===== src/rtl/serial_cmd_ctrl.sv =====
// Serial command frame controller. Deserialises one LSB-first frame per CS assertion,
// runs the decoded read or write on a valid/ready bus, and shifts read data back out.
module serial_cmd_ctrl #(
  parameter int unsigned ADDR_W  = 24,
  parameter int unsigned DATA_W  = 32,
  parameter logic [7:0]  CMD_WR  = 8'hFF,
  parameter logic [7:0]  CMD_RD  = 8'h0F,
  parameter int unsigned TIMEOUT = 16
) (
  input  logic              clk,
  input  logic              rst_n,
  input  logic              cs,
  input  logic              miso,
  output logic              sdo,
  output logic              bus_valid,
  input  logic              bus_ready,
  output logic              bus_we,
  output logic [ADDR_W-1:0] bus_addr,
  output logic [DATA_W-1:0] bus_wdata,
  input  logic [DATA_W-1:0] bus_rdata,
  output logic              busy,
  output logic              err_cmd,
  output logic              err_timeout,
  output logic              err_abort,
  output logic [7:0]        frame_cnt
);

  localparam int unsigned FRAME_W = 8 + ADDR_W + DATA_W;
  localparam int unsigned CW      = $clog2(FRAME_W + 1);
  localparam int unsigned TW      = $clog2(TIMEOUT + 1);
  localparam int unsigned RW      = $clog2(DATA_W + 1);

  localparam logic [2:0] IDLE   = 3'd0;
  localparam logic [2:0] SHIFT  = 3'd1;
  localparam logic [2:0] DECODE = 3'd2;
  localparam logic [2:0] ISSUE  = 3'd3;
  localparam logic [2:0] RESP   = 3'd4;
  localparam logic [2:0] DRAIN  = 3'd5;

  logic [2:0]         state_q,     state_d;
  logic [FRAME_W-1:0] sr_q,        sr_d;
  logic [CW-1:0]      bit_cnt_q,   bit_cnt_d;
  logic [TW-1:0]      tmo_q,       tmo_d;
  logic [RW-1:0]      rsp_q,       rsp_d;
  logic [DATA_W-1:0]  tx_q,        tx_d;
  logic               sdo_q,       sdo_d;
  logic               valid_q,     valid_d;
  logic               we_q,        we_d;
  logic [ADDR_W-1:0]  addr_q,      addr_d;
  logic [DATA_W-1:0]  wdata_q,     wdata_d;
  logic               err_cmd_q,   err_cmd_d;
  logic               err_tmo_q,   err_tmo_d;
  logic               err_abort_q, err_abort_d;
  logic [7:0]         fcnt_q,      fcnt_d;

  logic [7:0]         cmd;
  logic [DATA_W-1:0]  tx_shift;

  assign cmd      = sr_q[FRAME_W-1 -: 8];
  assign tx_shift = tx_q >> 1;

  always_comb begin
    state_d     = state_q;
    sr_d        = sr_q;
    bit_cnt_d   = bit_cnt_q;
    tmo_d       = tmo_q;
    rsp_d       = rsp_q;
    tx_d        = tx_q;
    sdo_d       = sdo_q;
    valid_d     = valid_q;
    we_d        = we_q;
    addr_d      = addr_q;
    wdata_d     = wdata_q;
    err_cmd_d   = 1'b0;
    err_tmo_d   = 1'b0;
    err_abort_d = 1'b0;
    fcnt_d      = fcnt_q;
    case (state_q)
      IDLE: begin
        if (cs) begin
          sr_d      = {miso, sr_q[FRAME_W-1:1]};
          bit_cnt_d = CW'(1);
          state_d   = SHIFT;
        end
      end
      SHIFT: begin
        if (!cs) begin
          err_abort_d = 1'b1;
          bit_cnt_d   = '0;
          state_d     = IDLE;
        end else begin
          sr_d      = {miso, sr_q[FRAME_W-1:1]};
          bit_cnt_d = bit_cnt_q + 1'b1;
          if (bit_cnt_q == CW'(FRAME_W - 1)) state_d = DECODE;
        end
      end
      DECODE: begin
        bit_cnt_d = '0;
        if (cmd == CMD_WR || cmd == CMD_RD) begin
          addr_d  = sr_q[DATA_W +: ADDR_W];
          wdata_d = sr_q[DATA_W-1:0];
          we_d    = (cmd == CMD_WR);
          valid_d = 1'b1;
          tmo_d   = '0;
          state_d = ISSUE;
        end else begin
          err_cmd_d = 1'b1;
          state_d   = DRAIN;
        end
      end
      ISSUE: begin
        // cs is deliberately ignored here: an issued request always completes or times out
        if (bus_ready) begin
          valid_d = 1'b0;
          fcnt_d  = fcnt_q + 8'd1;
          if (we_q) begin
            state_d = DRAIN;
          end else begin
            tx_d    = bus_rdata;
            sdo_d   = bus_rdata[0];
            rsp_d   = '0;
            state_d = RESP;
          end
        end else if (tmo_q == TW'(TIMEOUT - 1)) begin
          valid_d   = 1'b0;
          err_tmo_d = 1'b1;
          state_d   = DRAIN;
        end else begin
          tmo_d = tmo_q + 1'b1;
        end
      end
      RESP: begin
        // sdo is registered one bit ahead so bit 0 appears the cycle after the handshake
        if (!cs) begin
          sdo_d   = 1'b0;
          state_d = IDLE;
        end else begin
          tx_d = tx_shift;
          if (rsp_q == RW'(DATA_W - 1)) begin
            sdo_d   = 1'b0;
            state_d = DRAIN;
          end else begin
            sdo_d = tx_shift[0];
            rsp_d = rsp_q + 1'b1;
          end
        end
      end
      DRAIN: begin
        if (!cs) state_d = IDLE;
      end
      default: state_d = IDLE;
    endcase
  end

  always_ff @(posedge clk or negedge rst_n) begin
    if (!rst_n) begin
      state_q     <= IDLE;
      sr_q        <= '0;
      bit_cnt_q   <= '0;
      tmo_q       <= '0;
      rsp_q       <= '0;
      tx_q        <= '0;
      sdo_q       <= 1'b0;
      valid_q     <= 1'b0;
      we_q        <= 1'b0;
      addr_q      <= '0;
      wdata_q     <= '0;
      err_cmd_q   <= 1'b0;
      err_tmo_q   <= 1'b0;
      err_abort_q <= 1'b0;
      fcnt_q      <= '0;
    end else begin
      state_q     <= state_d;
      sr_q        <= sr_d;
      bit_cnt_q   <= bit_cnt_d;
      tmo_q       <= tmo_d;
      rsp_q       <= rsp_d;
      tx_q        <= tx_d;
      sdo_q       <= sdo_d;
      valid_q     <= valid_d;
      we_q        <= we_d;
      addr_q      <= addr_d;
      wdata_q     <= wdata_d;
      err_cmd_q   <= err_cmd_d;
      err_tmo_q   <= err_tmo_d;
      err_abort_q <= err_abort_d;
      fcnt_q      <= fcnt_d;
    end
  end

  assign sdo         = sdo_q;
  assign bus_valid   = valid_q;
  assign bus_we      = we_q;
  assign bus_addr    = addr_q;
  assign bus_wdata   = wdata_q;
  assign busy        = (state_q != IDLE);
  assign err_cmd     = err_cmd_q;
  assign err_timeout = err_tmo_q;
  assign err_abort   = err_abort_q;
  assign frame_cnt   = fcnt_q;

endmodule


===== config.mk =====
export PLATFORM = ihp-sg13g2
export DESIGN_NAME = serial_cmd_ctrl
export DESIGN_NICKNAME = d
export VERILOG_FILES = /design/src/rtl/serial_cmd_ctrl.sv
export SDC_FILE = /design/constraint.sdc
export NUM_CORES = 1
export LEC_CHECK = 0
export BUFFER_PORTS_ARGS = -buffer_cell sg13g2_buf_4
export CAP_MARGIN = 5
export CORE_MARGIN = 20
export CORE_UTILIZATION = 51
export DETAILED_ROUTE_END_ITERATION = 10
export GPL_ROUTABILITY_DRIVEN = 0
export PLACE_DENSITY = 0.77
export SLEW_MARGIN = 20
export SYNTH_ARGS = -nofsm -noshare
export SYNTH_HDL_FRONTEND = slang
export SYNTH_SLANG_ARGS = --single-unit

===== constraint.sdc =====
create_clock -name clk -period 1.1 [get_ports clk]
set_clock_uncertainty 0.05 [all_clocks]
set_input_delay 0.22 -clock clk [delete_from_list [all_inputs] [get_ports clk]]
set_output_delay 0.22 -clock clk [all_outputs]
set_load 0.01 [all_outputs]

# ---- After elaboration in Yosys (flattened, before gate mapping)
# Index checks and enable logic that the tools add are counted.
dict set report classes {
  addsub 4
  n_eq_ne 22
  mux 43
  reduce_logical 17
}
# operator n
set ops {}
lappend ops {{$mux W32} 3}
lappend ops {{$pmux W32 S2} 1}
lappend ops {{$mux W3} 9}
lappend ops {{$mux W6} 4}
lappend ops {{$pmux W7 S3} 1}
lappend ops {{$ne A2 B2 Y1 const B} 9}
lappend ops {{$pmux W3 S6} 1}
lappend ops {{$mux W1} 15}
lappend ops {{$mux W5} 3}
lappend ops {{$mux W7} 2}
lappend ops {{$pmux W6 S2} 1}
lappend ops {{$pmux W5 S2} 1}
lappend ops {{$reduce_and A5 Y1} 2}
lappend ops {{$ne A3 B3 Y1 const B} 3}
lappend ops {{$add A8 B1 Y8 const B} 1}
lappend ops {{$eq A8 B4 Y1 const B} 1}
lappend ops {{$eq A8 B8 Y1 const B} 1}
lappend ops {{$reduce_and A2 Y1} 4}
lappend ops {{$reduce_and A4 Y1} 2}
lappend ops {{$add A7 B1 Y7 const B} 1}
lappend ops {{$eq A7 B6 Y1 const B} 1}
lappend ops {{$add A6 B1 Y6 const B} 1}
lappend ops {{$eq A3 B2 Y1 const B} 2}
lappend ops {{$eq A3 B3 Y1 const B} 2}
lappend ops {{other kinds (11)} 15}
dict set report word_totals {
  regBits 187
  inputBits 37
  out_inout_bits 71
  word_cells 101
}

# ---- Depth between registers and ports, before layout
# Gate-level depths: netlist (run 1).
dict set report depth {
  word_depth 4
  ltp_mapped 8
  mapped_depth_nobuf 5
}

# ---- Least setup slack after synthesis (run 1)
# OpenSTA, ideal clock, no wires.
dict set report synth_timing {
  path_kind {reg-to-reg}
  from {reg state_q[1]}
  to {reg tx_q[30]}
  setup_ps 122
  t_arrival_ps 1037
  t_required_ps 928
  path_slack_ps -109
  stages_incl_launch_ff 9
  path_buffers 4
  period_less_slack_ps 1209
  path_cell_list {dfrbpq_1 > buf_8 > nor2_1 > and3_1 > buf_8 > or2_1 > buf_2 > buf_4 > mux2_1}
}
dict set report synth_between {
  elab_chain_cells 3
  elab_cells_between_ends 8
  classes_between {eq/ne (5); mux (1); reduce/logical (2)}
}
# item line
set synth_rtl {}
lappend synth_rtl {{from (decl)} 40} ;# logic [2:0] state_q, state_d;
lappend synth_rtl {{from (signal assigned)} 173} ;# state_q <= state_d;
lappend synth_rtl {{$eq A3 B2 Y1 or $eq A3 B3 Y1 (tied branches)} 78} ;# case (state_q)
lappend synth_rtl {{$ne A2 B2 Y1 (no line) or $reduce_bool A2 Y1 (tied branches)} n/a}
lappend synth_rtl {{$reduce_and A4 Y1 (no line)} n/a}
lappend synth_rtl {{to (signal assigned)} 178} ;# tx_q <= tx_d;
lappend synth_rtl {{to (decl)} 45} ;# logic [DATA_W-1:0] tx_q, tx_d;
# Several ways; a longest one is shown, not always the timed one.
# A chain may end at the register's enable or synchronous reset.

# ---- Worst setup path after layout (run 1)
dict set report layout_timing {
  from {reg state_q[2]}
  to {reg tx_q[21]}
}
# Same word-level chain as after synthesis.

==> flow_summary.json, run 1 <==
{
  "status": "finished with violations",
  "violations": "max-fanout violations, negative setup slack",
  "critical_path_buf_inv_count": 4,
  "slew_violations": 0,
  "ys_seq_area_share_pct": 63.6,
  "grt_max_degree": 17,
  "pwr-share-seq_pct": 51.8,
  "drv_fanout": 1,
  "routed_via_density": 6.13,
  "postRouteAntennaNets": 0,
  "fmax_mhz": 822,
  "worst_pin_slew_ns": 0.225,
  "dp_cells": 768,
  "core_um2": 27200,
  "path_delay_family": "buffers and inverters",
  "preCtsSetupSlack_ns": -0.211,
  "antenna_cells": 0,
  "path_class": "reg -> reg",
  "netlist_top_cells_count": "186 x dfrbpq_1, 182 x mux2_1, 24 x o21ai_1",
  "swShare_pct": 18.9,
  "wl_metal3_um": 11000,
  "pin_count": 108,
  "detail_route.first_pass.iterations": 4,
  "drv_cap": 0,
  "synth_top_flop_cell": "dfrbpq_1",
  "slowest_stage": "dfrbpq_2",
  "critPathCaptureType": "flip-flop",
  "rsz0062_at_grt": "true",
  "fin_crit_sh_pct": 111,
  "drt-initial-drc-count": 287,
  "place_hpwl_um": 18200,
  "syn_nets": 597,
  "crit_arrival_ns": 1.42,
  "cts.sinks": 186,
  "synthTopCellsByArea": "dfrbpq_1 64%, mux2_1 23%, o21ai_1 1.5%, buf_4 1.0%, a21oi_1 0.95%",
  "setup-violations-final": 107,
  "start_util_pct": 52.8,
  "cp_cell_sequence": "buf_2 > nand3b_1 > buf_4 > nor2_2 > or2_1 > buf_8 > buf_16 > mux2_1",
  "yosysWarnings": 1,
  "syn_inst": 560,
  "num_vias": 5287,
  "root_buffer": "buf_8",
  "yosys.area.top_type_share_pct": 63.6,
  "nWellTaps": 0,
  "n_fill_cell": 1036,
  "area_growth_pct": 36.4,
  "drc": 0,
  "drive_above_1_share_pct": 32.3,
  "die_h_um": 208,
  "netlist-cell-type-count": 34,
  "h-tree-depth": 5,
  "die_x_um": 208,
  "clk_pin_slew_ns": 0.03,
  "grt_usage_pct": 8.02,
  "cts_tree": "built",
  "metal2Wirelength_um": 14000,
  "final_cell_area_um2": 19500,
  "wl_per_cell_um": 29.7,
  "powerDensity_nw_per_um2": 1130,
  "p_int_w": 0.0179,
  "grt_pass1_vias": 5743,
  "finalWorstSetupSlack_ns": -0.116,
  "totalWireLength_um": 25600,
  "rows": 43,
  "whs_ns": 0.0399,
  "ys_seq_elements": 186,
  "stdcell_count": 863,
  "cts.path.max_buffers": 3,
  "place_area_um2": 16900,
  "grt_pass1_wl_um": 40200,
  "cp-start-kind": "flip-flop",
  "synth_area_per_cell_um2": 25.6,
  "wl_metal4_um": 625,
  "clk_latency_ns": 0.37,
  "top_layer_used": "Metal4",
  "p_clk_share_pct": 29.0,
  "peakVddDrop_v": 0.0162,
  "yosys.area.top_type": "dfrbpq_1",
  "relSlewSlack_pct": 91.0,
  "antenna_found_initial": 0,
  "portBuffers": 107,
  "cp.required_ns": 1.30,
  "post-synth-top-count-cell": "dfrbpq_1",
  "p_leak_nw": 686,
  "p_sw_w": 0.00417,
  "synth_area_um2": 14300,
  "grt_overflow_total": 0,
  "comb_power_share_pct": 19.3,
  "dieArea_um2": 43100,
  "final_nets": 895,
  "hp-class": "in -> reg",
  "fin_crit_ns": 1.22,
  "final_hold_viol_count": 0,
  "critPathMaxStageDelay_ns": 0.20,
  "crit_path_max_fanout": 8,
  "cts_inserted_buffers": 49
}
-- worst min-delay path: cells and delay by family --
family	cells	cell delay, ns
compound gates	2	0.14
buf+inv	1	0.06
-- through the flow --
| stage | total power [W] | utilization (%) | setup TNS (ns) |
|---|---|---|---|
| global route | 0.0228 | 72.0 | -13.07 |
| CTS | 0.0218 | 70.9 | -4.73 |
| global placement | 0.0148 | 62.2 | -3.16 |
| floorplan | 0.0137 | - | -0.760 |
| finish | 0.0220 | 72.0 | -6.28 |
| detailed placement | 0.0150 | 62.2 | -8.24 |
-- final timing paths --
path                       depth (start not counted)  slack [ns]                   endpoint                     start
max                                                8       -0.12       tx_q[21]$_DFFE_PN0P_    state_q[2]$_DFFE_PN0P_
min                                                3        0.04            sdo$_DFFE_PN0P_              bus_rdata[0]
max reg2reg                                        8       -0.12       tx_q[21]$_DFFE_PN0P_    state_q[2]$_DFFE_PN0P_
min reg2reg                                        1        0.23   frame_cnt[7]$_DFFE_PN0P_  frame_cnt[7]$_DFFE_PN0P_
max in group asynchronous                          5        0.19  bus_wdata[24]$_DFFE_PN0P_                     rst_n
min in group asynchronous                          2        0.15   bus_wdata[8]$_DFFE_PN0P_                     rst_n
-- flip-flops by register name (all words and copies together) (netlist names) --
signal,flops
sr_q,64
bus_wdata,32
tx_q,31
bus_addr,24
frame_cnt,8
bit_cnt_q,7
rsp_q,6
tmo_q,5
state_q,3
bus_valid,1
bus_we,1
err_abort,1
err_cmd,1
err_timeout,1
sdo,1
-- power by group through the flow --
stage / combinational [W] / sequential (W) / clock, W
detailed placement: 0.00353 / 0.0115 / 0
CTS: 0.00393 / 0.0114 / 0.00645
floorplan: 0.00238 / 0.0114 / 0
global placement: 0.00336 / 0.0114 / 0
global route: 0.00454 / 0.0115 / 0.00675
finish: 0.00424 / 0.0114 / 0.00638
-- cell usage in the layout (no fill, tap or decap), types with 3 or more instances in the layout --
master | netlist | routed
buf_1 | 8 | 88
buf_2 | 15 | 35
mux2_1 | 182 | 182
nor2_1 | 13 | 8
nand2_1 | 12 | 10
nand3_1 | 11 | 11
a22oi_1 | 5 | 5
a21oi_1 | 15 | 10
inv_1 | 9 | 13
buf_8 | 2 | 61
and2_1 | 5 | 4
inv_2 | 2 | 3
nor2_2 | 3 | 8
nand2b_1 | 7 | 7
or2_1 | 4 | 4
a21oi_2 | 0 | 5
and3_1 | 7 | 6
nand4_1 | 8 | 8
xnor2_1 | 5 | 5
nor3_1 | 4 | 3
o21ai_1 | 24 | 24
dfrbpq_2 | 0 | 7
xor2_1 | 7 | 7
buf_16 | 0 | 30
dfrbpq_1 | 186 | 179
buf_4 | 10 | 116
-- final cells by class --
| type | instances | area [µm²] | area share (%) |
|---|---|---|---|
| flip-flops and latches | 186 | 9120 | 46.7 |
| repair buffers | 282 | 3960 | 20.3 |
| clock buffers | 50 | 1510 | 7.74 |
| inverters | 11 | 78.0 | 0.399 |
| multi-input cells | 328 | 4830 | 24.7 |
| clock inverters | 6 | 32.7 | 0.167 |
-- per-layer routing --
metal | vias to the layer above | GRT usage (%)
Metal1 | 2749 | -
Metal2 | 2431 | 20.3
Metal3 | 107 | 12.6
Metal4 | 0 | 0.0312
Metal5 | - | 0
-- what timing repair did --
item | in CTS | in global routing
pin swaps | 18 | 23
setup buffers | 27 | 18
hold buffers | 2 | 0
hold endpoints to repair | 2 | 0
resized for setup | 59 | 39
endpoints found under the setup margin | 111 | 119
-- cells by family (layout without fill, tap and decap cells) --
kind of cell / Yosys count / count (layout) / share of synthesized area, %
buffers and inverters: 46 / 349 / 3.14
AND/OR/NAND/NOR: 87 / 87 / 5.84
XOR/XNOR: 12 / 12 / 1.22
AO/OA/AOI/OAI: 47 / 47 / 3.13
multiplexers: 182 / 182 / 23.1
flip-flops: 186 / 186 / 63.6
No activity file was read; power rests on OpenSTA's default activity.
==> inputs of run 2 (changes only) <==
--- a/config.mk
+++ b/config.mk
@@ -16,3 +16,4 @@
 export SYNTH_ARGS = -nofsm -noshare
 export SYNTH_HDL_FRONTEND = slang
 export SYNTH_SLANG_ARGS = --single-unit
+export TNS_END_PERCENT = 10
==> run 2 against run 1 <==
The run still ends with max-fanout violations, negative setup slack unresolved. Register-to-register slack lost 0.03 ns. Sequential power about the same. Global-route usage about the same. Setup slack worse by 0.027 ns. Fmax is 2.2% lower. Die area stayed put. Critical endpoint is now state_q[2]$_DFFE_PN0P_.
==> flow_summary.json, run 2 (synthesis gave the netlist of run 1 again) <==
{
  "critPathMaxStageDelay_ns": 0.19,
  "die_x_um": 208,
  "n_fill_cell": 1052,
  "grt_pass1_vias": 5690,
  "fin_crit_sh_pct": 113,
  "p_leak_nw": 690,
  "slew_violations": 0,
  "whs_ns": 0.0399,
  "regArea_um2": 9120,
  "status": "finished with violations",
  "peakVddDrop_v": 0.0133,
  "place_area_um2": 17100,
  "final_common_cell": "dfrbpq_1",
  "regMostFlops": "sr_q",
  "path_class": "reg -> reg",
  "hp-class": "in -> reg",
  "drc": 0,
  "drt-initial-drc-count": 216,
  "cp-start-kind": "flip-flop",
  "cts_tree": "built",
  "cp_common_cell": "buf_2",
  "wl_metal4_um": 671,
  "wl_metal3_um": 10500,
  "violations": "max-fanout violations, negative setup slack",
  "critical_path_buf_inv_count": 3,
  "num_vias": 5385,
  "fin_crit_ns": 1.24,
  "multi_input_area_um2": 4800,
  "grt_usage_pct": 7.98,
  "drive_above_1_share_pct": 29.8,
  "final_cell_mix": "183 x dfrbpq_1, 182 x mux2_1, 112 x buf_4",
  "powerDensity_nw_per_um2": 1130,
  "drv_cap": 0,
  "path_delay_family": "buffers and inverters",
  "portBuffers": 107,
  "rows": 43,
  "metal2Wirelength_um": 14900,
  "crit_path_max_fanout": 4,
  "final_nets": 899,
  "h-tree-depth": 5,
  "place_hpwl_um": 18400,
  "detail_route.first_pass.iterations": 4,
  "grt_overflow_total": 0,
  "grt_pass1_wl_um": 39600,
  "hp-start": "bus_ready",
  "final_hold_viol_count": 0,
  "routed_via_density": 6.22,
  "cts_inserted_buffers": 49,
  "utilization_pct": 71.2,
  "fmax_mhz": 804,
  "cp_cell_sequence": "buf_2 > nand3b_1 > buf_2 > nor2_2 > a221oi_1 > buf_1 > o21ai_1 > mux2_1",
  "antenna_found_initial": 0,
  "relSlewSlack_pct": 91.3,
  "clk_latency_ns": 0.37,
  "finalWorstSetupSlack_ns": -0.144,
  "worstReg2RegStart": "state_q[2]$_DFFE_PN0P_",
  "p_clk_share_pct": 29.2,
  "root_buffer": "buf_8",
  "comb_power_share_pct": 18.8,
  "fin_tns_setup_ns": -6.34,
  "largest_register_ffs": 64,
  "antenna_cells": 0,
  "setup-violations-final": 104,
  "drv_fanout": 1,
  "slowest_stage": "dfrbpq_2",
  "crit_arrival_ns": 1.45,
  "grt_max_degree": 17,
  "rsz0062_at_grt": "true",
  "postRouteAntennaNets": 0,
  "cp.required_ns": 1.30,
  "die_h_um": 208,
  "clk_pin_slew_ns": 0.03,
  "pwr-share-seq_pct": 52.0,
  "cts.sinks": 186,
  "start_util_pct": 52.8,
  "cts.path.max_buffers": 3,
  "swShare_pct": 19.1,
  "area_growth_pct": 34.9,
  "wl_per_cell_um": 30.1,
  "pin_count": 108,
  "critPathCaptureType": "flip-flop",
  "final_cell_area_um2": 19300,
  "p_int_w": 0.0177,
  "p_sw_w": 0.00418,
  "setup.worst_path.start": "state_q[2]$_DFFE_PN0P_",
  "core_um2": 27200,
  "dieArea_um2": 43100,
  "worst_pin_slew_ns": 0.217,
  "totalWireLength_um": 26100,
  "nWellTaps": 0
}
==> run 2: changes by cell type in the layout (fill, tap and decap cells not counted), sizes merged <==
cell / delta
buf: +2
dlygate4sd3: +1
==> run 2: worst paths after layout <==
path / endpoint / slack [ns] / cells past startpoint
max: state_q[2]$_DFFE_PN0P_ / -0.14 / 8
min: frame_cnt[1]$_DFFE_PN0P_ / 0.04 / 3
max reg2reg: state_q[2]$_DFFE_PN0P_ / -0.14 / 8
min reg2reg: frame_cnt[7]$_DFFE_PN0P_ / 0.23 / 1
max in group asynchronous: frame_cnt[2]$_DFFE_PN0P_ / 0.58 / 3
min in group asynchronous: sr_q[41]$_DFFE_PN0P_ / 0.13 / 2
==> run 2: worst register-to-register path: stages, from the launching register on <==
cell      delay [ns]
dfrbpq_2        0.19
buf_2           0.09
nand3b_1        0.14
buf_2           0.12
nor2_2          0.09
a221oi_1        0.11
buf_1           0.09
o21ai_1         0.06
mux2_1          0.19
==> run 2: area by class of cell <==
cell class / count / area share [%]
multi-input combinational: 328 / 24.8
clock buffer: 49 / 7.79
sequential: 186 / 47.2
clock inverter: 6 / 0.169
inverter: 11 / 0.338
timing repair buffer: 286 / 19.7
==> run 2: repair_timing <==
action                                  CTS  global route
setup buffers                            17            20
endpoints found under the setup margin  117           130
endpoints found under the hold margin     3             0
gates resized for setup                  26            30
hold buffers                              3             0
pin swaps                                15            16
==> run 2: through the flow <==
stage / power [W] / worst slack [ns] / cells
3_3_place_gp: 0.0149 / -0.0904 / 772
5_1_grt: 0.0226 / -0.196 / 866
6_report: 0.0219 / -0.144 / 866
3_5_place_dp: 0.0151 / -0.110 / 772
2_1_floorplan: 0.0136 / -0.0677 / 560
4_1_cts: 0.0217 / -0.0888 / 847
==> run 2: power groups by stage <==
| stage | Sequential [W] | Combinational [W] | Clock, W |
|---|---|---|---|
| 3_3_place_gp | 0.0114 | 0.00347 | 0 |
| 4_1_cts | 0.0114 | 0.00390 | 0.00644 |
| 3_5_place_dp | 0.0114 | 0.00363 | 0 |
| 2_1_floorplan | 0.0114 | 0.00228 | 0 |
| 5_1_grt | 0.0115 | 0.00439 | 0.00673 |
| 6_report | 0.0114 | 0.00412 | 0.00639 |
==> run 2: routing by layer <==
metal | GRT usage, % | up-vias | share of wire, %
Metal5 | 0 | - | 0.073
Metal4 | 0.0208 | 2 | 2.6
Metal3 | 11.6 | 116 | 40
Metal2 | 21.4 | 2505 | 57
Metal1 | - | 2762 | -
==> inputs of run 3 (changes only) <==
--- a/config.mk
+++ b/config.mk
@@ -5,13 +5,14 @@
 export SDC_FILE = /design/constraint.sdc
 export NUM_CORES = 1
 export LEC_CHECK = 0
+export ABC_AREA = 1
 export BUFFER_PORTS_ARGS = -buffer_cell sg13g2_buf_4
 export CAP_MARGIN = 5
 export CORE_MARGIN = 20
-export CORE_UTILIZATION = 51
+export CORE_UTILIZATION = 52
 export DETAILED_ROUTE_END_ITERATION = 10
 export GPL_ROUTABILITY_DRIVEN = 0
-export PLACE_DENSITY = 0.77
+export PLACE_DENSITY = 0.78
 export SLEW_MARGIN = 20
 export SYNTH_ARGS = -nofsm -noshare
 export SYNTH_HDL_FRONTEND = slang
==> run 3 against run 2 <==
The flow still finishes with violations (max-fanout violations, negative setup slack). Die area up 0.62%. Fmax grew 3.4%. Largest power group unchanged. Area after synthesis up 2.7%.
==> flow_summary.json, run 3 <==
{
  "grt_max_degree": 17,
  "drt-initial-drc-count": 290,
  "rows": 43,
  "powerDensity_nw_per_um2": 1220,
  "drc": 0,
  "pin_count": 108,
  "synthTopCellsByArea": "dfrbpq_1 62%, o21ai_1 12%, nand2_1 10%, inv_1 4.3%, buf_8 1.4%",
  "drive_above_1_share_pct": 27.9,
  "clk_latency_ns": 0.37,
  "die_h_um": 208,
  "grt_use_metal4_pct": 0,
  "fin_crit_sh_pct": 109,
  "drv_fanout": 1,
  "critPathCaptureType": "primary output",
  "final_cell_mix": "188 x o21ai_1, 184 x dfrbpq_1, 180 x nand2_1",
  "final_common_cell": "o21ai_1",
  "synth_top_flop_cell": "dfrbpq_1",
  "fin_crit_ns": 1.20,
  "antenna_cells": 0,
  "grt_usage_pct": 7.84,
  "worst_pin_slew_ns": 0.243,
  "cts_inserted_buffers": 49,
  "finalWorstSetupSlack_ns": -0.103,
  "yosys.area.top_type_share_pct": 61.9,
  "yosys.area.top_type": "dfrbpq_1",
  "h-tree-depth": 5,
  "root_buffer": "buf_8",
  "setup-violations-final": 68,
  "grt_pass1_wl_um": 39700,
  "totalWireLength_um": 26200,
  "p_leak_nw": 667,
  "clk_pin_slew_ns": 0.03,
  "critical_path_buf_inv_count": 3,
  "cts.path.max_buffers": 3,
  "nWellTaps": 0,
  "cp.required_ns": 0.83,
  "dieArea_um2": 43400,
  "post-synth-top-count-cell": "nand2_1",
  "path_class": "reg -> out",
  "syn_inst": 862,
  "ys_seq_area_share_pct": 61.9,
  "busiest_layer": "Metal2",
  "relSlewSlack_pct": 90.3,
  "drv_cap": 0,
  "portBuffers": 107,
  "cts_tree": "built",
  "grt_overflow_total": 0,
  "largest_register_ffs": 64,
  "critPathMaxStageDelay_ns": 0.18,
  "whs_ns": 0.0389,
  "cp_cell_sequence": "buf_2 > nor2_2 > buf_1 > nand2_2 > buf_8",
  "synth_area_um2": 14700,
  "violations": "max-fanout violations, negative setup slack",
  "place_hpwl_um": 18500,
  "area_growth_pct": 33.4,
  "utilization_pct": 71.9,
  "final_nets": 1182,
  "netlist-cell-type-count": 29,
  "crit_arrival_ns": 0.93,
  "detail_route.first_pass.iterations": 4,
  "routed_via_density": 5.62,
  "antenna_found_initial": 0,
  "path_delay_family": "buffers and inverters",
  "crit_path_max_fanout": 4,
  "gr-usage-metal3_pct": 12.8,
  "grt_pass1_vias": 6513,
  "slew_violations": 0,
  "ys_seq_elements": 186,
  "start_util_pct": 53.9,
  "final_hold_viol_count": 0,
  "regMostFlops": "sr_q",
  "cp-start-kind": "flip-flop",
  "rsz0062_at_grt": "true",
  "core_um2": 27300,
  "yosysWarnings": 1,
  "synth_area_per_cell_um2": 17.1,
  "hp-class": "in -> reg",
  "slowest_stage": "dfrbpq_2",
  "netlist_top_cells_count": "206 x nand2_1, 188 x o21ai_1, 186 x dfrbpq_1",
  "peakVddDrop_v": 0.0205,
  "status": "finished with violations",
  "fmax_mhz": 831,
  "grtUsagemetal2_pct": 19.3,
  "die_x_um": 208,
  "num_vias": 6462,
  "syn_nets": 899,
  "postRouteAntennaNets": 0,
  "n_fill_cell": 1136,
  "wl_per_cell_um": 22.8,
  "cts.sinks": 186
}
[run 3: per-stage QoR]
stage | TNS, ns | std cells | worst slack [ns] | total power [W] | instance area [µm²]
after floorplan | 0 | 862 | 0.0458 | 0.0152 | 14700
after global placement | -2.30 | 1076 | -0.0543 | 0.0167 | 17300
after detailed placement | -6.23 | 1077 | -0.107 | 0.0169 | 17300
after CTS | -2.94 | 1139 | -0.134 | 0.0235 | 19100
after global routing | -13.20 | 1149 | -0.178 | 0.0250 | 19600
final | -2.83 | 1149 | -0.103 | 0.0240 | 19600
[run 3: worst paths after layout]
kind | startpoint | end | slack (ns) | cells past startpoint
max in group asynchronous | rst_n | sr_q[62]$_DFFE_PN0P_ | 0.47 | 4
setup reg to reg | state_q[1]$_DFFE_PN0P_ | tx_q[23]$_DFFE_PN0P_ | -0.09 | 12
hold reg to reg | rsp_q[5]$_DFFE_PN0P_ | rsp_q[5]$_DFFE_PN0P_ | 0.22 | 2
setup / recovery | state_q[1]$_DFFE_PN0P_ | busy | -0.10 | 5
min in group asynchronous | rst_n | tx_q[2]$_DFFE_PN0P_ | 0.16 | 2
hold / removal | bus_rdata[0] | sdo$_DFFE_PN0P_ | 0.04 | 3
[run 3: worst min-delay path: cells and delay by family]
| kind | cells | cell delay, ns |
|---|---|---|
| AO/OA/AOI/OAI | 2 | 0.14 |
| buffers and inverters | 1 | 0.06 |
[run 3: final cells by class]
cell class / instances / area (µm²) / area share [%]
Clock buffer: 49 / 1500 / 7.66
Clock inverter: 6 / 32.7 / 0.166
Inverter: 123 / 688 / 3.50
Multi-Input combinational cell: 508 / 4460 / 22.7
Sequential cell: 186 / 9120 / 46.4
Timing Repair Buffer: 277 / 3840 / 19.5
[run 3: logic make-up after synthesis]
family | share of synthesized area (%)
AOI/OAI and AO/OA | 13.2
and+or+nand+nor | 15.1
xor gates and xnor gates | 0.592
muxes | 0.616
DFF | 61.9
buffers and inverters | 8.61
[run 3: layer usage]
layer / routed length [µm] / up-vias
Metal4: 434 / 0
Metal1: - / 3467
Metal3: 11200 / 92
Metal5: 0 / -
Metal2: 14500 / 2903
[run 3: report_power, final]
part | switching [W] | internal (W)
Sequential | 0.000628 | 0.0121
Combinational | 0.00251 | 0.00238
Clock | 0.00204 | 0.00433
Total | 0.00517 | 0.0188
[run 3: repair_timing]
action,4_1_cts,5_1_grt
resized for setup,26,77
hold buffers,3,0
setup buffers,4,10
pin swaps,5,13
hold endpoints to repair,3,0
endpoints found under the setup margin,146,168
